This run uses the IHP SG13G2 PDK with a modified .lib file. The gates' delay, capacitance and power values were changed, so the results differ from those of the original IHP SG13G2. The other PDK files (.lef, .gds, wire RC) are unchanged.

File: src/rtl/meteor_field_pkg.sv
// Shared types and helpers for the meteor field: per-meteor state encoding,
// LFSR taps and the spawn X folding function.
package meteor_pkg;

  typedef enum logic [1:0] {IDLE, ACTIVE, EXPLODE} obj_state_t;

  localparam logic [15:0] LFSR_TAPS = 16'hB400;

  // Fold a 10-bit random value into [0, range) with a single subtract.
  function automatic logic [9:0] spawn_x(input logic [15:0] lfsr, input logic [9:0] range);
    return (lfsr[9:0] >= range) ? (lfsr[9:0] - range) : lfsr[9:0];
  endfunction

endpackage

File: src/rtl/meteor_field_if.sv
// Bullet inputs and meteor/score outputs exchanged with the ship logic and renderer.
interface meteor_field_if #(
  parameter int OBJ_NUM  = 8,
  parameter int AMMO_NUM = 2,
  parameter int COORD_W  = 10,
  parameter int CNT_W    = 16
);
  logic                        enable;
  logic [AMMO_NUM*COORD_W-1:0] ammo_x;
  logic [AMMO_NUM*COORD_W-1:0] ammo_y;
  logic [AMMO_NUM-1:0]         ammo_valid;
  logic [OBJ_NUM*COORD_W-1:0]  obj_x;
  logic [OBJ_NUM*COORD_W-1:0]  obj_y;
  logic [COORD_W-1:0]          obj_size;
  logic [OBJ_NUM-1:0]          obj_active;
  logic [OBJ_NUM-1:0]          obj_exploding;
  logic [AMMO_NUM-1:0]         ammo_hit;
  logic                        hit_pulse;
  logic                        miss_pulse;
  logic [CNT_W-1:0]            hit_count;

  modport master (
    output enable, ammo_x, ammo_y, ammo_valid,
    input  obj_x, obj_y, obj_size, obj_active, obj_exploding,
           ammo_hit, hit_pulse, miss_pulse, hit_count
  );

  modport slave (
    input  enable, ammo_x, ammo_y, ammo_valid,
    output obj_x, obj_y, obj_size, obj_active, obj_exploding,
           ammo_hit, hit_pulse, miss_pulse, hit_count
  );
endinterface

File: src/rtl/meteor_field_lfsr.sv
// 16-bit right-shifting Galois LFSR; holds its value while i_en is low.
module lfsr_galois16
  import meteor_pkg::*;
(
  input  logic        i_clk,
  input  logic        i_rst,
  input  logic [15:0] i_seed,
  input  logic        i_en,
  output logic [15:0] o_state
);
  logic [15:0] r_state;

  always_ff @(posedge i_clk or posedge i_rst) begin
    if (i_rst)     r_state <= i_seed;
    else if (i_en) r_state <= {1'b0, r_state[15:1]} ^ (r_state[0] ? LFSR_TAPS : 16'h0000);
  end

  assign o_state = r_state;
endmodule

File: src/rtl/meteor_field.sv
// OBJ_NUM falling meteors with randomised spawn, per-bullet collision and a
// saturating destroy counter; advances once per enabled frame.
module meteor_field
  import meteor_pkg::*;
#(
  parameter int          OBJ_NUM        = 8,
  parameter int          AMMO_NUM       = 2,
  parameter int          COORD_W        = 10,
  parameter int          OBJ_SIZE       = 30,
  parameter int          SCREEN_W       = 640,
  parameter int          SCREEN_H       = 480,
  parameter int          RESPAWN_FRAMES = 16,
  parameter int          EXPLODE_FRAMES = 8,
  parameter int          CNT_W          = 16,
  parameter logic [15:0] LFSR_SEED      = 16'hACE1
)(
  input logic           i_frame_clk,
  input logic           i_reset,
  meteor_field_if.slave bus
);
  localparam int            CW      = COORD_W;
  localparam int            TW      = $clog2(RESPAWN_FRAMES + EXPLODE_FRAMES + OBJ_NUM + 2);
  localparam logic [CW:0]   SIZE_X  = (CW+1)'(OBJ_SIZE);
  localparam logic [CW:0]   H_X     = (CW+1)'(SCREEN_H);
  localparam logic [9:0]    X_RANGE = 10'(SCREEN_W - OBJ_SIZE);

  logic [15:0]                      w_lfsr;
  logic [OBJ_NUM-1:0][CW-1:0]       w_x, w_y;
  logic [OBJ_NUM-1:0]               w_act, w_expl, w_elig, w_spawn, w_destroy, w_miss;
  logic [AMMO_NUM-1:0][CW:0]        w_ax, w_ay;
  logic [AMMO_NUM-1:0][OBJ_NUM-1:0] w_hm;
  logic [AMMO_NUM-1:0]              w_ahit;
  logic [CNT_W:0]                   w_sum;

  logic [AMMO_NUM-1:0] r_ahit;
  logic                r_hit, r_miss;
  logic [CNT_W-1:0]    r_hcnt;

  lfsr_galois16 u_lfsr (
    .i_clk   (i_frame_clk),
    .i_rst   (i_reset),
    .i_seed  (LFSR_SEED),
    .i_en    (bus.enable),
    .o_state (w_lfsr)
  );

  always_comb begin
    w_ax = '0;
    w_ay = '0;
    for (int j = 0; j < AMMO_NUM; j++) begin
      w_ax[j] = {1'b0, bus.ammo_x[j*CW +: CW]};
      w_ay[j] = {1'b0, bus.ammo_y[j*CW +: CW]};
    end
  end

  // A bullet claims only the lowest-index meteor it is strictly inside.
  always_comb begin
    w_hm      = '0;
    w_destroy = '0;
    w_ahit    = '0;
    for (int j = 0; j < AMMO_NUM; j++) begin
      for (int i = 0; i < OBJ_NUM; i++) begin
        if (bus.ammo_valid[j] && w_act[i] &&
            ({1'b0, w_x[i]} < w_ax[j]) && (w_ax[j] < {1'b0, w_x[i]} + SIZE_X) &&
            ({1'b0, w_y[i]} < w_ay[j]) && (w_ay[j] < {1'b0, w_y[i]} + SIZE_X))
          w_hm[j][i] = 1'b1;
      end
      w_destroy = w_destroy | (w_hm[j] & (~w_hm[j] + OBJ_NUM'(1)));
      w_ahit[j] = |w_hm[j];
    end
  end

  assign w_spawn = w_elig & (~w_elig + OBJ_NUM'(1));

  always_comb begin
    w_sum = {1'b0, r_hcnt};
    for (int i = 0; i < OBJ_NUM; i++) w_sum = w_sum + (CNT_W+1)'(w_destroy[i]);
  end

  always_ff @(posedge i_frame_clk or posedge i_reset) begin
    if (i_reset) begin
      r_ahit <= '0;
      r_hit  <= 1'b0;
      r_miss <= 1'b0;
      r_hcnt <= '0;
    end else if (!bus.enable) begin
      r_ahit <= '0;
      r_hit  <= 1'b0;
      r_miss <= 1'b0;
    end else begin
      r_ahit <= w_ahit;
      r_hit  <= |w_destroy;
      r_miss <= |w_miss;
      r_hcnt <= w_sum[CNT_W] ? {CNT_W{1'b1}} : w_sum[CNT_W-1:0];
    end
  end

  for (genvar i = 0; i < OBJ_NUM; i++) begin : g_obj
    obj_state_t    r_state, w_nxt;
    logic [TW-1:0] r_cnt;
    logic [CW-1:0] r_x, r_y;
    logic [2:0]    r_spd;
    logic [CW:0]   w_ny;
    logic          w_exit, w_is_act, w_is_expl;

    // Counter value 1 means it reaches zero on this edge, so spawning is already allowed.
    assign w_ny       = {1'b0, r_y} + (CW+1)'(r_spd);
    assign w_exit     = (w_ny >= H_X);
    assign w_elig[i]  = (r_state == IDLE) && (r_cnt <= TW'(1));
    assign w_miss[i]  = (r_state == ACTIVE) && !w_destroy[i] && w_exit;
    assign w_x[i]     = r_x;
    assign w_y[i]     = r_y;
    assign w_act[i]   = w_is_act;
    assign w_expl[i]  = w_is_expl;

    always_ff @(posedge i_frame_clk or posedge i_reset) begin
      if (i_reset)         r_state <= IDLE;
      else if (bus.enable) r_state <= w_nxt;
    end

    always_comb begin
      w_nxt = r_state;
      unique case (r_state)
        IDLE:    if (w_spawn[i]) w_nxt = ACTIVE;
        ACTIVE:  if (w_destroy[i]) w_nxt = EXPLODE;
                 else if (w_exit)  w_nxt = IDLE;
        EXPLODE: if (r_cnt == '0)  w_nxt = IDLE;
        default: w_nxt = IDLE;
      endcase
    end

    always_comb begin
      w_is_act  = (r_state == ACTIVE);
      w_is_expl = (r_state == EXPLODE);
    end

    always_ff @(posedge i_frame_clk or posedge i_reset) begin
      if (i_reset) begin
        r_cnt <= TW'(i + 1);
        r_x   <= '0;
        r_y   <= '0;
        r_spd <= 3'd1;
      end else if (bus.enable) begin
        unique case (r_state)
          IDLE: begin
            if (w_spawn[i]) begin
              r_x   <= CW'(spawn_x(w_lfsr, X_RANGE));
              r_y   <= '0;
              r_spd <= (w_lfsr[15:13] == 3'd0) ? 3'd1 : w_lfsr[15:13];
            end else if (r_cnt != '0) begin
              r_cnt <= r_cnt - TW'(1);
            end
          end
          ACTIVE: begin
            if (w_destroy[i]) r_cnt <= TW'(EXPLODE_FRAMES - 1);
            else begin
              r_y <= w_ny[CW-1:0];
              if (w_exit) r_cnt <= TW'(RESPAWN_FRAMES);
            end
          end
          EXPLODE: begin
            if (r_cnt == '0) r_cnt <= TW'(RESPAWN_FRAMES);
            else             r_cnt <= r_cnt - TW'(1);
          end
          default: ;
        endcase
      end
    end
  end

  assign bus.obj_x         = w_x;
  assign bus.obj_y         = w_y;
  assign bus.obj_size      = CW'(OBJ_SIZE);
  assign bus.obj_active    = w_act;
  assign bus.obj_exploding = w_expl;
  assign bus.ammo_hit      = r_ahit;
  assign bus.hit_pulse     = r_hit;
  assign bus.miss_pulse    = r_miss;
  assign bus.hit_count     = r_hcnt;
endmodule

File: src/flat_wrapper.sv
// flat-port wrapper written by rule: the top's interface ports become plain ports
module meteor_field_flat import meteor_pkg::*;
#(
  parameter int          OBJ_NUM        = 8,
  parameter int          AMMO_NUM       = 2,
  parameter int          COORD_W        = 10,
  parameter int          OBJ_SIZE       = 30,
  parameter int          SCREEN_W       = 640,
  parameter int          SCREEN_H       = 480,
  parameter int          RESPAWN_FRAMES = 16,
  parameter int          EXPLODE_FRAMES = 8,
  parameter int          CNT_W          = 16,
  parameter logic [15:0] LFSR_SEED      = 16'hACE1
)
  (i_frame_clk, i_reset, bus_enable, bus_ammo_x, bus_ammo_y, bus_ammo_valid, bus_obj_x, bus_obj_y, bus_obj_size, bus_obj_active, bus_obj_exploding, bus_ammo_hit, bus_hit_pulse, bus_miss_pulse, bus_hit_count);
  meteor_field_if #(.OBJ_NUM(OBJ_NUM), .AMMO_NUM(AMMO_NUM), .COORD_W(COORD_W), .CNT_W(CNT_W)) bus_i ();
  input logic i_frame_clk;
  input logic i_reset;
  input wire logic [$bits(bus_i.enable)-1:0] bus_enable;
  input wire logic [$bits(bus_i.ammo_x)-1:0] bus_ammo_x;
  input wire logic [$bits(bus_i.ammo_y)-1:0] bus_ammo_y;
  input wire logic [$bits(bus_i.ammo_valid)-1:0] bus_ammo_valid;
  output wire logic [$bits(bus_i.obj_x)-1:0] bus_obj_x;
  output wire logic [$bits(bus_i.obj_y)-1:0] bus_obj_y;
  output wire logic [$bits(bus_i.obj_size)-1:0] bus_obj_size;
  output wire logic [$bits(bus_i.obj_active)-1:0] bus_obj_active;
  output wire logic [$bits(bus_i.obj_exploding)-1:0] bus_obj_exploding;
  output wire logic [$bits(bus_i.ammo_hit)-1:0] bus_ammo_hit;
  output wire logic [$bits(bus_i.hit_pulse)-1:0] bus_hit_pulse;
  output wire logic [$bits(bus_i.miss_pulse)-1:0] bus_miss_pulse;
  output wire logic [$bits(bus_i.hit_count)-1:0] bus_hit_count;
  assign bus_i.enable = bus_enable;
  assign bus_i.ammo_x = bus_ammo_x;
  assign bus_i.ammo_y = bus_ammo_y;
  assign bus_i.ammo_valid = bus_ammo_valid;
  assign bus_obj_x = bus_i.obj_x;
  assign bus_obj_y = bus_i.obj_y;
  assign bus_obj_size = bus_i.obj_size;
  assign bus_obj_active = bus_i.obj_active;
  assign bus_obj_exploding = bus_i.obj_exploding;
  assign bus_ammo_hit = bus_i.ammo_hit;
  assign bus_hit_pulse = bus_i.hit_pulse;
  assign bus_miss_pulse = bus_i.miss_pulse;
  assign bus_hit_count = bus_i.hit_count;
  meteor_field #(.OBJ_NUM(OBJ_NUM), .AMMO_NUM(AMMO_NUM), .COORD_W(COORD_W), .OBJ_SIZE(OBJ_SIZE), .SCREEN_W(SCREEN_W), .SCREEN_H(SCREEN_H), .RESPAWN_FRAMES(RESPAWN_FRAMES), .EXPLODE_FRAMES(EXPLODE_FRAMES), .CNT_W(CNT_W), .LFSR_SEED(LFSR_SEED)) u_core (.i_frame_clk(i_frame_clk), .i_reset(i_reset), .bus(bus_i));
endmodule
File: config.mk
export PLATFORM = ihp-sg13g2
export DESIGN_NAME = meteor_field_flat
export DESIGN_NICKNAME = d
export VERILOG_FILES = /design/src/rtl/meteor_field_pkg.sv /design/src/rtl/meteor_field_if.sv /design/src/rtl/meteor_field_lfsr.sv /design/src/rtl/meteor_field.sv /design/src/flat_wrapper.sv
export SDC_FILE = /design/constraint.sdc
export NUM_CORES = 2
export LEC_CHECK = 0
export BUFFER_PORTS_ARGS = -buffer_cell sg13g2_buf_2
export CAP_MARGIN = 0
export CORE_MARGIN = 30
export CORE_UTILIZATION = 60
export DETAILED_ROUTE_END_ITERATION = 10
export HOLD_SLACK_MARGIN = 0.03
export LIB_FILES = /design/modified/sg13g2_stdcell_typ_1p20V_25C.lib
export PLACE_DENSITY_LB_ADDON = 0.3
export SYNTH_ARGS = -nofsm -noshare
export SYNTH_HDL_FRONTEND = slang
export SYNTH_SLANG_ARGS = --single-unit
export TNS_END_PERCENT = 50
File: constraint.sdc
create_clock -name i_frame_clk -period 10.5 [get_ports i_frame_clk]
set_input_delay 1.575 -clock i_frame_clk [delete_from_list [all_inputs] [get_ports i_frame_clk]]
set_output_delay 1.575 -clock i_frame_clk [all_outputs]
set_load 0.05 [all_outputs]
File: ihp-sg13g2_excerpts/config.mk
# From ihp-sg13g2/config.mk (excerpt)
# The design's config.mk overrides what is set with ?=.
export DONT_USE_CELLS += \
sg13g2_lgcp_1 \
sg13g2_sighold \
sg13g2_slgcp_1 \
sg13g2_dfrbp_2
export IO_PLACER_V ?= Metal2
export IO_PLACER_H ?= Metal3
export MIN_ROUTING_LAYER    ?= Metal2
export MAX_ROUTING_LAYER    ?= Metal5
File: ihp-sg13g2_excerpts/tech.lef
# From ihp-sg13g2/lef/sg13g2_tech.lef (excerpt)
LAYER Metal2
  TYPE ROUTING ;
  DIRECTION VERTICAL ;
  PITCH 0.48 ;
  WIDTH 0.20 ;
END Metal2
LAYER Metal3
  TYPE ROUTING ;
  DIRECTION HORIZONTAL ;
  PITCH 0.42 ;
  WIDTH 0.20 ;
END Metal3
LAYER Metal4
  TYPE ROUTING ;
  DIRECTION VERTICAL ;
  PITCH 0.48 ;
  WIDTH 0.20 ;
END Metal4
LAYER Metal5
  TYPE ROUTING ;
  DIRECTION HORIZONTAL ;
  PITCH 0.42 ;
  WIDTH 0.20 ;
END Metal5
# From ihp-sg13g2/lef/sg13g2_stdcell.lef (excerpt)
SITE CoreSite
  CLASS CORE ;
  SIZE 0.48 BY 3.78 ;
END CoreSite
File: ihp-sg13g2_excerpts/setRC.tcl
# From ihp-sg13g2/setRC.tcl (excerpt)
# Resistance in kohm and capacitance in pF, per um of wire. Final timing uses extracted values instead.
set_layer_rc -layer Metal2 -resistance 2.53519E-03 -capacitance 1.69121E-04
set_layer_rc -layer Metal3 -resistance 1.54329E-03 -capacitance 1.82832E-04
set_layer_rc -layer Metal4 -resistance 6.31424E-04 -capacitance 1.66454E-04
set_layer_rc -layer Metal5 -resistance 6.84051E-04 -capacitance 8.57431E-05
set_wire_rc -signal -resistance 2.07259E-03 -capacitance 1.73072E-04
set_wire_rc -clock -resistance 2.48603E-03 -capacitance 1.44812E-04
File: ihp-sg13g2_excerpts/modified/cells.lib
/* modified .lib: these are not the original PDK's values */
/* An excerpt, not the whole library; the values are the modified ones that the flow read. It holds,
   for a selection of cell families, the type with the most total area after synthesis. Some cells
   of the worst setup path after synthesis are included. Delay tables are given for some arcs of
   that path, cut to the rows and columns near its slews and loads. Of an arc's conditions, only
   those that set its delay on the path are kept. The other tables are samples, cut to their first
   index points. Other cells, attributes and tables are omitted. */
/* /design/modified/sg13g2_stdcell_typ_1p20V_25C.lib (modified) */
library (sg13g2_stdcell_typ_1p20V_25C) {
  delay_model : table_lookup;
  capacitive_load_unit (1,pf);
  leakage_power_unit : "1pW";
  time_unit : "1ns";
  voltage_unit : "1V";
  nom_voltage : 1.2;
  power_lut_template (POWER_7x7ds1) {
    variable_1 : input_transition_time;
    variable_2 : total_output_net_capacitance;
  }
  lu_table_template (TIMING_DELAY_7x7ds1) {
    variable_1 : input_net_transition;
    variable_2 : total_output_net_capacitance;
  }
  power_lut_template (passive_POWER_7x1ds1) {
    variable_1 : input_transition_time;
  }
  cell (sg13g2_a21oi_1) {
    area : 9.072;
    cell_leakage_power : 97.3055;
    pin (Y) {
      direction : "output";
      function : "!((A1*A2)+B1)";
    }
    pin (A1) {
      direction : "input";
      capacitance : 0.002381;
      rise_capacitance : 0.00235888;
      fall_capacitance : 0.00240312;
    }
    pin (A2) {
      direction : "input";
      capacitance : 0.0024091;
      rise_capacitance : 0.0024457;
      fall_capacitance : 0.0023725;
    }
    pin (B1) {
      direction : "input";
      capacitance : 0.00227385;
      rise_capacitance : 0.00232955;
      fall_capacitance : 0.00221815;
    }
  }
  cell (sg13g2_a221oi_1) {
    area : 14.5152;
    pin (Y) {
      direction : "output";
      function : "!((A1*A2)+(B1*B2)+C1)";
      timing () {
        related_pin : "B2";
        timing_sense : negative_unate;
        timing_type : combinational;
        when : "(A1 * !A2 * B1 * !C1)";
        cell_fall (TIMING_DELAY_7x7ds1) {
          index_1 ("0.0186, 0.0966, 0.174");
          index_2 ("0.001, 0.0234");
          values ( \
            "0.052381, 0.151785", \
            "0.0840071, 0.191226", \
            "0.105446, 0.225462" \
          );
        }
      }
    }
    pin (A1) {
      direction : "input";
      capacitance : 0.00234357;
      rise_capacitance : 0.00232359;
      fall_capacitance : 0.00236356;
    }
    pin (A2) {
      direction : "input";
      capacitance : 0.00237195;
      rise_capacitance : 0.0024101;
      fall_capacitance : 0.00233381;
    }
    pin (B1) {
      direction : "input";
      capacitance : 0.00231038;
      rise_capacitance : 0.00230381;
      fall_capacitance : 0.00231695;
    }
    pin (B2) {
      direction : "input";
      capacitance : 0.00238627;
      rise_capacitance : 0.00243735;
      fall_capacitance : 0.00233519;
    }
    pin (C1) {
      direction : "input";
      capacitance : 0.00225616;
      rise_capacitance : 0.00231736;
      fall_capacitance : 0.00219496;
    }
  }
  cell (sg13g2_and2_1) {
    area : 9.072;
    cell_leakage_power : 78.4377;
    pin (X) {
      direction : "output";
      function : "(A*B)";
    }
    pin (A) {
      direction : "input";
      capacitance : 0.00183064;
      rise_capacitance : 0.00183195;
      fall_capacitance : 0.00182933;
    }
    pin (B) {
      direction : "input";
      capacitance : 0.00182601;
      rise_capacitance : 0.00186444;
      fall_capacitance : 0.00178757;
    }
  }
  cell (sg13g2_and4_1) {
    area : 14.5152;
    pin (X) {
      direction : "output";
      function : "(A*B*C*D)";
      timing () {
        related_pin : "B";
        timing_sense : positive_unate;
        timing_type : combinational;
        cell_fall (TIMING_DELAY_7x7ds1) {
          index_1 ("0.0186, 0.0966");
          index_2 ("0.001, 0.0234");
          values ( \
            "0.0710978, 0.130505", \
            "0.109727, 0.170186" \
          );
        }
      }
    }
    pin (A) {
      direction : "input";
      capacitance : 0.00170623;
      rise_capacitance : 0.00169661;
      fall_capacitance : 0.00171586;
    }
    pin (B) {
      direction : "input";
      capacitance : 0.00179697;
      rise_capacitance : 0.00182179;
      fall_capacitance : 0.00177214;
    }
    pin (C) {
      direction : "input";
      capacitance : 0.00179366;
      rise_capacitance : 0.00182518;
      fall_capacitance : 0.00176214;
    }
    pin (D) {
      direction : "input";
      capacitance : 0.00179939;
      rise_capacitance : 0.00183771;
      fall_capacitance : 0.00176106;
    }
  }
  cell (sg13g2_buf_1) {
    area : 7.2576;
    cell_leakage_power : 48.5395;
    pin (X) {
      direction : "output";
      function : "A";
      internal_power () {
        related_pin : "A";
        rise_power (POWER_7x7ds1) {
          index_1 ("0.0186, 0.0966");
          index_2 ("0.001, 0.0234, 0.039");
          values ( \
            "0.00725731, 0.00777801, 0.00776464", \
            "0.00691267, 0.00733947, 0.00743701" \
          );
        }
      }
    }
    pin (A) {
      direction : "input";
      capacitance : 0.0024671;
      rise_capacitance : 0.00249908;
      fall_capacitance : 0.00243511;
    }
  }
  cell (sg13g2_buf_4) {
    area : 14.5152;
    pin (X) {
      direction : "output";
      function : "A";
      timing () {
        related_pin : "A";
        timing_sense : positive_unate;
        timing_type : combinational;
        cell_fall (TIMING_DELAY_7x7ds1) {
          index_1 ("0.0186, 0.0966");
          index_2 ("0.001, 0.0936");
          values ( \
            "0.0568246, 0.115248", \
            "0.090859, 0.1502" \
          );
        }
      }
    }
    pin (A) {
      direction : "input";
      capacitance : 0.00403534;
      rise_capacitance : 0.00420653;
      fall_capacitance : 0.00386417;
    }
  }
  cell (sg13g2_dfrbpq_1) {
    area : 48.9888;
    cell_leakage_power : 290.994;
    pin (Q) {
      direction : "output";
      function : "IQ";
      timing () {
        related_pin : "CLK";
        timing_sense : non_unate;
        timing_type : rising_edge;
        cell_rise (TIMING_DELAY_7x7ds1) {
          index_1 ("0.0186, 0.0966");
          index_2 ("0.001, 0.0234, 0.039");
          values ( \
            "0.168817, 0.23928, 0.286062", \
            "0.209394, 0.280478, 0.327385" \
          );
        }
      }
    }
    pin (CLK) {
      direction : "input";
      capacitance : 0.00229883;
      rise_capacitance : 0.00246456;
      fall_capacitance : 0.00210549;
      internal_power () {
        rise_power (passive_POWER_7x1ds1) {
          index_1 ("0.0186, 0.0966");
          values ( \
            "0.013698, 0.013219" \
          );
        }
      }
    }
    pin (D) {
      direction : "input";
      capacitance : 0.00117828;
      rise_capacitance : 0.00116991;
      fall_capacitance : 0.00118667;
    }
    pin (RESET_B) {
      direction : "input";
      capacitance : 0.00422193;
      rise_capacitance : 0.00423017;
      fall_capacitance : 0.00421506;
    }
    ff (IQ,IQN) {
      clear : "RESET_B'";
      clocked_on : "CLK";
      next_state : "D";
    }
  }
  cell (sg13g2_inv_1) {
    area : 5.4432;
    cell_leakage_power : 37.8019;
    pin (Y) {
      direction : "output";
      function : "!(A)";
      timing () {
        related_pin : "A";
        timing_sense : negative_unate;
        timing_type : combinational;
        cell_rise (TIMING_DELAY_7x7ds1) {
          index_1 ("0.0186, 0.0966");
          index_2 ("0.001, 0.0234, 0.039");
          values ( \
            "0.0281736, 0.116309, 0.175548", \
            "0.0545718, 0.174509, 0.236109" \
          );
        }
      }
    }
    pin (A) {
      direction : "input";
      capacitance : 0.00215059;
      rise_capacitance : 0.0021894;
      fall_capacitance : 0.00211178;
    }
  }
  cell (sg13g2_mux2_1) {
    area : 18.144;
    cell_leakage_power : 120.706;
    pin (X) {
      direction : "output";
      function : "(!S*A0)+(S*A1)";
      timing () {
        related_pin : "S";
        timing_sense : negative_unate;
        timing_type : combinational;
        when : "(A0 * !A1)";
        cell_fall (TIMING_DELAY_7x7ds1) {
          index_1 ("0.0186, 0.0966, 0.174");
          index_2 ("0.001, 0.0234");
          values ( \
            "0.130291, 0.192403", \
            "0.161672, 0.223717", \
            "0.18167, 0.243604" \
          );
        }
      }
    }
    pin (A0) {
      direction : "input";
      capacitance : 0.00280836;
      rise_capacitance : 0.00285124;
      fall_capacitance : 0.00276546;
    }
    pin (A1) {
      direction : "input";
      capacitance : 0.00291346;
      rise_capacitance : 0.00295617;
      fall_capacitance : 0.00287074;
    }
    pin (S) {
      direction : "input";
      capacitance : 0.00510081;
      rise_capacitance : 0.00514756;
      fall_capacitance : 0.00505407;
    }
  }
  cell (sg13g2_nand2_1) {
    area : 7.2576;
    cell_leakage_power : 51.1847;
    pin (Y) {
      direction : "output";
      function : "!(A*B)";
      timing () {
        related_pin : "A";
        timing_sense : negative_unate;
        timing_type : combinational;
        cell_rise (TIMING_DELAY_7x7ds1) {
          index_1 ("0.0186, 0.0966");
          index_2 ("0.001, 0.0234");
          values ( \
            "0.0165841, 0.063408", \
            "0.0319051, 0.0945445" \
          );
        }
      }
    }
    pin (A) {
      direction : "input";
      capacitance : 0.00207787;
      rise_capacitance : 0.0021079;
      fall_capacitance : 0.00204784;
    }
    pin (B) {
      direction : "input";
      capacitance : 0.00214425;
      rise_capacitance : 0.00222914;
      fall_capacitance : 0.00205934;
    }
  }
  cell (sg13g2_nor2_1) {
    area : 7.2576;
    cell_leakage_power : 35.6571;
    pin (Y) {
      direction : "output";
      function : "!(A+B)";
    }
    pin (A) {
      direction : "input";
      capacitance : 0.00301027;
      rise_capacitance : 0.00298206;
      fall_capacitance : 0.00303849;
    }
    pin (B) {
      direction : "input";
      capacitance : 0.00288987;
      rise_capacitance : 0.00296284;
      fall_capacitance : 0.00281689;
    }
  }
  cell (sg13g2_nor2b_1) {
    area : 9.072;
    pin (Y) {
      direction : "output";
      function : "!(A+!B_N)";
      timing () {
        related_pin : "B_N";
        timing_sense : positive_unate;
        timing_type : combinational;
        cell_fall (TIMING_DELAY_7x7ds1) {
          index_1 ("0.0186, 0.0966");
          index_2 ("0.001, 0.0234, 0.039");
          values ( \
            "0.0648216, 0.124211, 0.162707", \
            "0.101556, 0.162244, 0.200826" \
          );
        }
      }
    }
    pin (A) {
      direction : "input";
      capacitance : 0.00289425;
      rise_capacitance : 0.00296741;
      fall_capacitance : 0.00282108;
    }
    pin (B_N) {
      direction : "input";
      capacitance : 0.00224327;
      rise_capacitance : 0.00227317;
      fall_capacitance : 0.00221338;
    }
  }
  cell (sg13g2_o21ai_1) {
    area : 9.072;
    cell_leakage_power : 78.5168;
    pin (Y) {
      direction : "output";
      function : "!((A1+A2)*B1)";
      timing () {
        related_pin : "A2";
        timing_sense : negative_unate;
        timing_type : combinational;
        cell_rise (TIMING_DELAY_7x7ds1) {
          index_1 ("0.0186, 0.0966");
          index_2 ("0.001, 0.0234");
          values ( \
            "0.0637473, 0.235837", \
            "0.0958082, 0.274671" \
          );
        }
      }
      internal_power () {
        related_pin : "B1";
        rise_power (POWER_7x7ds1) {
          index_1 ("0.0186, 0.0966");
          index_2 ("0.001, 0.0234, 0.039");
          values ( \
            "0.00162257, 0.00211461, 0.00210731", \
            "0.00147563, 0.00188848, 0.00192582" \
          );
        }
      }
    }
    pin (A1) {
      direction : "input";
      capacitance : 0.00276467;
      rise_capacitance : 0.00284063;
      fall_capacitance : 0.00268871;
    }
    pin (A2) {
      direction : "input";
      capacitance : 0.00273929;
      rise_capacitance : 0.00289258;
      fall_capacitance : 0.002586;
    }
    pin (B1) {
      direction : "input";
      capacitance : 0.0026319;
      rise_capacitance : 0.00270569;
      fall_capacitance : 0.0025581;
    }
  }
  cell (sg13g2_or3_1) {
    area : 12.7008;
    pin (X) {
      direction : "output";
      function : "(A+B+C)";
      timing () {
        related_pin : "A";
        timing_sense : positive_unate;
        timing_type : combinational;
        cell_fall (TIMING_DELAY_7x7ds1) {
          index_1 ("0.0186, 0.0966, 0.174");
          index_2 ("0.001, 0.0234");
          values ( \
            "0.146262, 0.2287", \
            "0.17597, 0.258579", \
            "0.19671, 0.28062" \
          );
        }
      }
    }
    pin (A) {
      direction : "input";
      capacitance : 0.00249046;
      rise_capacitance : 0.00250062;
      fall_capacitance : 0.00248031;
    }
    pin (B) {
      direction : "input";
      capacitance : 0.00242652;
      rise_capacitance : 0.0024618;
      fall_capacitance : 0.00239124;
    }
    pin (C) {
      direction : "input";
      capacitance : 0.00230696;
      rise_capacitance : 0.00239941;
      fall_capacitance : 0.00221451;
    }
  }
  cell (sg13g2_or4_1) {
    area : 14.5152;
    cell_leakage_power : 85.6352;
    pin (X) {
      direction : "output";
      function : "(A+B+C+D)";
    }
    pin (A) {
      direction : "input";
      capacitance : 0.00248434;
      rise_capacitance : 0.00249698;
      fall_capacitance : 0.00247169;
    }
    pin (B) {
      direction : "input";
      capacitance : 0.00239726;
      rise_capacitance : 0.00243096;
      fall_capacitance : 0.00236358;
    }
    pin (C) {
      direction : "input";
      capacitance : 0.00236581;
      rise_capacitance : 0.00241476;
      fall_capacitance : 0.00231688;
    }
    pin (D) {
      direction : "input";
      capacitance : 0.002287;
      rise_capacitance : 0.00238711;
      fall_capacitance : 0.00218689;
    }
  }
  cell (sg13g2_tiehi) {
    area : 7.2576;
    cell_leakage_power : 29.033;
    pin (L_HI) {
      direction : "output";
      function : "1";
    }
  }
  cell (sg13g2_xnor2_1) {
    area : 14.5152;
    cell_leakage_power : 81.8021;
    pin (Y) {
      direction : "output";
      function : "!(A^B)";
    }
    pin (A) {
      direction : "input";
      capacitance : 0.00539692;
      rise_capacitance : 0.00542878;
      fall_capacitance : 0.00536506;
    }
    pin (B) {
      direction : "input";
      capacitance : 0.00488478;
      rise_capacitance : 0.00490523;
      fall_capacitance : 0.00486433;
    }
  }
  cell (sg13g2_xor2_1) {
    area : 14.5152;
    pin (X) {
      direction : "output";
      function : "(A^B)";
      timing () {
        related_pin : "B";
        timing_sense : positive_unate;
        timing_type : combinational;
        when : "!A";
        cell_fall (TIMING_DELAY_7x7ds1) {
          index_1 ("0.0186, 0.0966");
          index_2 ("0.001, 0.0234");
          values ( \
            "0.111731, 0.195789", \
            "0.154806, 0.240857" \
          );
        }
      }
    }
    pin (A) {
      direction : "input";
      capacitance : 0.00551546;
      rise_capacitance : 0.0055811;
      fall_capacitance : 0.0054498;
    }
    pin (B) {
      direction : "input";
      capacitance : 0.00493019;
      rise_capacitance : 0.0050081;
      fall_capacitance : 0.00485227;
    }
  }
}
# results with the modified .lib
== The excerpt's cells in the synthesized netlist ==
Cells by type
  dfrbpq_1: number 284, area 13912.8 um^2
  o21ai_1: number 667, area 6051.0 um^2
  buf_1: number 602, area 4369.1 um^2
  nand2_1: number 504, area 3657.8 um^2
  nor2_1: number 416, area 3019.2 um^2
  a21oi_1: number 328, area 2975.6 um^2
  a221oi_1: number 169, area 2453.1 um^2
  nor2b_1: number 197, area 1787.2 um^2
  xnor2_1: number 109, area 1582.2 um^2
  inv_1: number 242, area 1317.3 um^2
  mux2_1: number 65, area 1179.4 um^2
  and2_1: number 98, area 889.1 um^2
  or4_1: number 41, area 595.1 um^2
  xor2_1: number 30, area 435.5 um^2
  or3_1: number 29, area 368.3 um^2
  and4_1: number 25, area 362.9 um^2
  buf_4: number 25, area 362.9 um^2
  tiehi: number 1, area 7.3 um^2
  types not in the excerpt (19): number 1304, area 13394.3 um^2
  total: number 5136, area 58719.8 um^2

== Worst setup path after synthesis, arc by arc ==
OpenSTA, ideal clock, no wires.
Launch
  path kind: in2reg
  arrival at the input port: 1.5750 ns
Arc by arc
  buf_1: pins A -> X, edges fall -> fall, slew at the input 0.0000 ns, output load 0.0089 pF, arc delay 0.0584 ns
  nor2b_1: pins B_N -> Y, edges fall -> fall, slew at the input 0.0336 ns, output load 0.0057 pF, arc delay 0.0843 ns
  nor4_1: pins A -> Y, edges fall -> rise, slew at the input 0.0353 ns, output load 0.0042 pF, arc delay 0.1748 ns
  and2_1: pins A -> X, edges rise -> rise, slew at the input 0.1490 ns, output load 0.0024 pF, arc delay 0.1208 ns
  a221oi_1: pins B2 -> Y, edges rise -> fall, slew at the input 0.0298 ns, output load 0.0030 pF, arc delay 0.0659 ns
  nor4_1: pins A -> Y, edges fall -> rise, slew at the input 0.0926 ns, output load 0.0052 pF, arc delay 0.2092 ns
  a221oi_1: pins A1 -> Y, edges rise -> fall, slew at the input 0.1669 ns, output load 0.0028 pF, arc delay 0.1251 ns
  buf_2: pins A -> X, edges fall -> fall, slew at the input 0.0956 ns, output load 0.0116 pF, arc delay 0.1014 ns
  and4_1: pins B -> X, edges fall -> fall, slew at the input 0.0304 ns, output load 0.0092 pF, arc delay 0.0987 ns
  buf_8: pins A -> X, edges fall -> fall, slew at the input 0.0435 ns, output load 0.0162 pF, arc delay 0.0731 ns
  nor4_2: pins B -> Y, edges fall -> rise, slew at the input 0.0205 ns, output load 0.0114 pF, arc delay 0.1865 ns
  a22oi_1: pins B2 -> Y, edges rise -> fall, slew at the input 0.1737 ns, output load 0.0039 pF, arc delay 0.0956 ns
  buf_4: pins A -> X, edges fall -> fall, slew at the input 0.0832 ns, output load 0.0224 pF, arc delay 0.0987 ns
  xor2_1: pins B -> X, edges fall -> fall, slew at the input 0.0308 ns, output load 0.0049 pF, arc delay 0.1330 ns
  xnor2_1: pins B -> Y, edges fall -> fall, slew at the input 0.0723 ns, output load 0.0066 pF, arc delay 0.1615 ns
  buf_4: pins A -> X, edges fall -> fall, slew at the input 0.0949 ns, output load 0.0308 pF, arc delay 0.1092 ns
  or3_1: pins A -> X, edges fall -> fall, slew at the input 0.0365 ns, output load 0.0023 pF, arc delay 0.1580 ns
  a221oi_1: pins B2 -> Y, edges fall -> rise, slew at the input 0.0356 ns, output load 0.0057 pF, arc delay 0.1633 ns
  nor3_2: pins C -> Y, edges rise -> fall, slew at the input 0.1476 ns, output load 0.0052 pF, arc delay 0.0651 ns
  o21ai_1: pins A2 -> Y, edges fall -> rise, slew at the input 0.0440 ns, output load 0.0029 pF, arc delay 0.0890 ns
  buf_2: pins A -> X, edges rise -> rise, slew at the input 0.0754 ns, output load 0.0108 pF, arc delay 0.0897 ns
  mux2_1: pins S -> X, edges rise -> fall, slew at the input 0.0330 ns, output load 0.0012 pF, arc delay 0.1366 ns
End of the path
  arrival: 4.1728 ns
  required time: 10.3693 ns
  setup slack: 6.1966 ns

# results with the modified .lib
==> qor.txt <==
Worst-Skew Late Latency - 0.26 ns
Area post-placement - 58380 sq um
Sw power - 2.521 mW
Critical Path Source - bus_ammo_x[1]
Synth Warn # - 1
Num rows - 82
Status - finished clean
Fin crit period - 5.324 ns
CP bufs+invs - 3
Cts hold-fix bufs - 0
Cts repair resizes - 0
PortBufs - 240
Pre-CTS WS - 5.145 ns
Yosys reg bits - 284
Tot GR Track Use - 14.55%
Post-synth top area cell - dfrbpq_1
Unrepaired setup endpoints after global routing - false
CTS clk-pin slew, worst paths - 0.02 ns
Final number of hold-violating endpoints - 0
Clock power frac - 17.4%
Max stage delay on crit path - 0.41 ns
Hold path startpoint - u_core.g_obj[1].r_cnt[5]$_DFFE_PP0P_
Post-Layout Inst Area - 60630 sq um
Max_slew headroom - 51.88%
Die Ht - 372.9 um
Maximum clock frequency - 187.8 MHz
Ports - 251
Fin Setup TNS - 0 ns
Period utilisation layout - 50.71%
Die Area - 139000 sq um
Die width - 372.9 um
R2R cell count - 17
CTS Buf Count - 45
Critical path cell sequence - buf_2 > buf_1 > inv_2 > a21oi_1 > o21ai_1 > a221oi_1 > nor4_1 > a221oi_1 > and4_1 > nor3_1 > a21o_1 > xnor2_1 > xnor2_1 > o21ai_1 > o21ai_1 > a21o_1 > and4_1 > a21o_1
Required time of the critical path - 10.64 ns
Hpwl dp - 132.6 mm
First-pass GRT wire length - 239.4 mm
Clock Skew - 0.009492 ns
Register area share after synthesis - 23.69%
N_diodes - 0
Top delay family on crit path - compound AO/OA/AOI/OAI gates
Layout area overhead - 3.238%
Inst Count DP - 5104
Internal power - 4.516 mW
Crit start category - input pin
Most frequent cells in the layout - 667 x o21ai_1, 504 x nand2_1, 497 x buf_1
Initial Utilization - 60.63%
Synthesized area per cell - 11.43 sq um
# nets final - 5196
H-tree Lvls - 3
Setup violators final - 0
WL final - 161.8 mm
DR DRC count - 0
Initial antenna violation count - 0
Tap Cells - 0
Largest net degree at the start of global routing - 9
Hold_ws - 0.2933 ns
Post-CTS Setup Inserts - 0
Initial DRC count - 3767
Post-route insts no fill - 5154
Distinct cells, synth - 37
Clock Path Buffers - 3
TritonCTS clock tree - built
Final Max Slew Viols - 0
Static Leak - 1321 nW
First-pass DRT Iterations - 5
Switching Share - 35.82%
Synth top area cells - dfrbpq_1 24%, o21ai_1 10%, buf_1 7.4%
Final worst slack - 5.176 ns
GP Congestion - 0.5788
Area occupied by multi-input gates - 37250 sq um
WP data arrival - 5.46 ns
Avg WL per Cell - 31.40 um
Root buffer cell - buf_16
Combinational power share - 44.9%
Cell area after synthesis - 58730 sq um
Fill count - 5447
Commonest non-fill, non-tap cell in the layout - o21ai_1
Maximum vdd drop - 3.842 mV
Vias - 37460
HP Class - flop to flop
Share of cells above drive strength 1 - 6.189%
Crit. path cell count - 18
CP endpoint kind - flop
Clock sinks - 284
CP max-delay cell - a221oi_1
Top cell type's share of synthesized area - 23.69%
Max-Cap Viols - 0
Pwr Density - 116.1 nW/um^2
Main synth FF type - dfrbpq_1
Max-fanout violation count - 0
Vias per cell - 7.267
Cells after Synth - 5136
Worst slew pin tran - 1.206 ns
Crit Path Class - input pin to flop
Core area - 96860 sq um
Worst hold path stage count - 1
Vias in the first global route - 33370
Critical R2R Launch - u_core.g_obj[2].r_y[1]$_DFFE_PP0P_
Crit path max fanout - 8
Grt ovf - 0
Final ANT Viol Nets - 0
Register area - 13910 sq um
Sequential share of power - 37.7%
==> state kept, by name (all words and copies together) (netlist names) <==
| register | flops |
|---|---|
| u_core.g_obj.r_x | 80 |
| u_core.bus.hit_pulse | 1 |
| u_core.g_obj.r_y | 80 |
| u_core.bus.ammo_hit | 2 |
| u_core.g_obj.r_cnt | 48 |
| u_core.g_obj.r_spd | 24 |
| u_core.u_lfsr.o_state | 16 |
| u_core.g_obj.r_state | 16 |
| u_core.bus.miss_pulse | 1 |
| u_core.bus.hit_count | 16 |
==> metal layers <==
metal / up-vias / global-route usage [%] / wire length [um]
Metal2: 17180 / 34.75 / 73180
Metal3: 2419 / 23.08 / 70650
Metal1: 17750 / - / -
Metal5: - / 0 / 1006
Metal4: 102 / 1.628 / 17000
==> per-stage QoR <==
stage	total power [mW]	utilization, %
after floorplan	5.066	-
after global placement	5.695	60.28
after detailed placement	5.753	60.28
after CTS	6.977	62.60
after global routing	7.381	62.60
final	7.038	62.60
==> cell usage after synthesis, types with 24 or more instances <==
cell type	instances
mux2_1	65
nand3_1	149
and4_1	25
nand3b_1	42
a22oi_1	182
or3_1	29
or4_1	41
buf_4	25
buf_2	145
dfrbpq_1	284
inv_1	242
a221oi_1	169
or2_1	52
and3_1	24
nor3_1	155
nor2_1	416
nand4_1	78
xnor2_1	109
a21oi_1	328
o21ai_1	667
nand2_1	504
buf_1	602
xor2_1	30
a21o_1	113
and2_1	98
nor2b_1	197
nor4_1	82
nand2b_1	247
==> area by class of cell <==
type	count	share of cell area, %
timing repair buffer	737	9.541
inverter	248	2.245
tie	10	0.1197
multi-input combinational	3825	61.44
sequential	284	22.95
clock buffer	50	3.705
==> power groups by stage <==
stage | registers (mW) | logic (mW) | clock network, mW
2_1_floorplan | 2.84 | 2.22 | 0
3_3_place_gp | 2.65 | 3.05 | 0
3_5_place_dp | 2.66 | 3.10 | 0
4_1_cts | 2.65 | 3.11 | 1.22
5_1_grt | 2.69 | 3.43 | 1.26
6_report | 2.65 | 3.16 | 1.23
==> worst paths after layout <==
check	to	slack, ns
worst max-delay path	u_core.bus.hit_count[10]$_DFFE_PP0P_	5.18
worst min register to register	u_core.g_obj[1].r_cnt[5]$_DFFE_PP0P_	0.29
worst max register to register	u_core.bus.hit_count[10]$_DFFE_PP0P_	6.14
worst min-delay path	u_core.g_obj[1].r_cnt[5]$_DFFE_PP0P_	0.29
max in group asynchronous	u_core.g_obj[4].r_cnt[1]$_DFFE_PP0P_	7.34
min in group asynchronous	u_core.g_obj[0].r_x[1]$_DFFE_PP0P_	1.67
==> kinds of logic (layout without fill, tap and decap cells) <==
| kind of cell | after synthesis | after routing | share of synthesized area, % |
|---|---|---|---|
| and+or+nand+nor | 2161 | 2161 | 32.60 |
| AOI/OAI and AO/OA | 1460 | 1460 | 25.38 |
| buffers and inverters | 1025 | 1035 | 12.85 |
| DFF | 284 | 284 | 23.69 |
| xor gates and xnor gates | 139 | 139 | 3.436 |
| muxes | 65 | 65 | 2.008 |
| other | 2 | 10 | 0.02472 |
(Power assumes the default switching activity.)
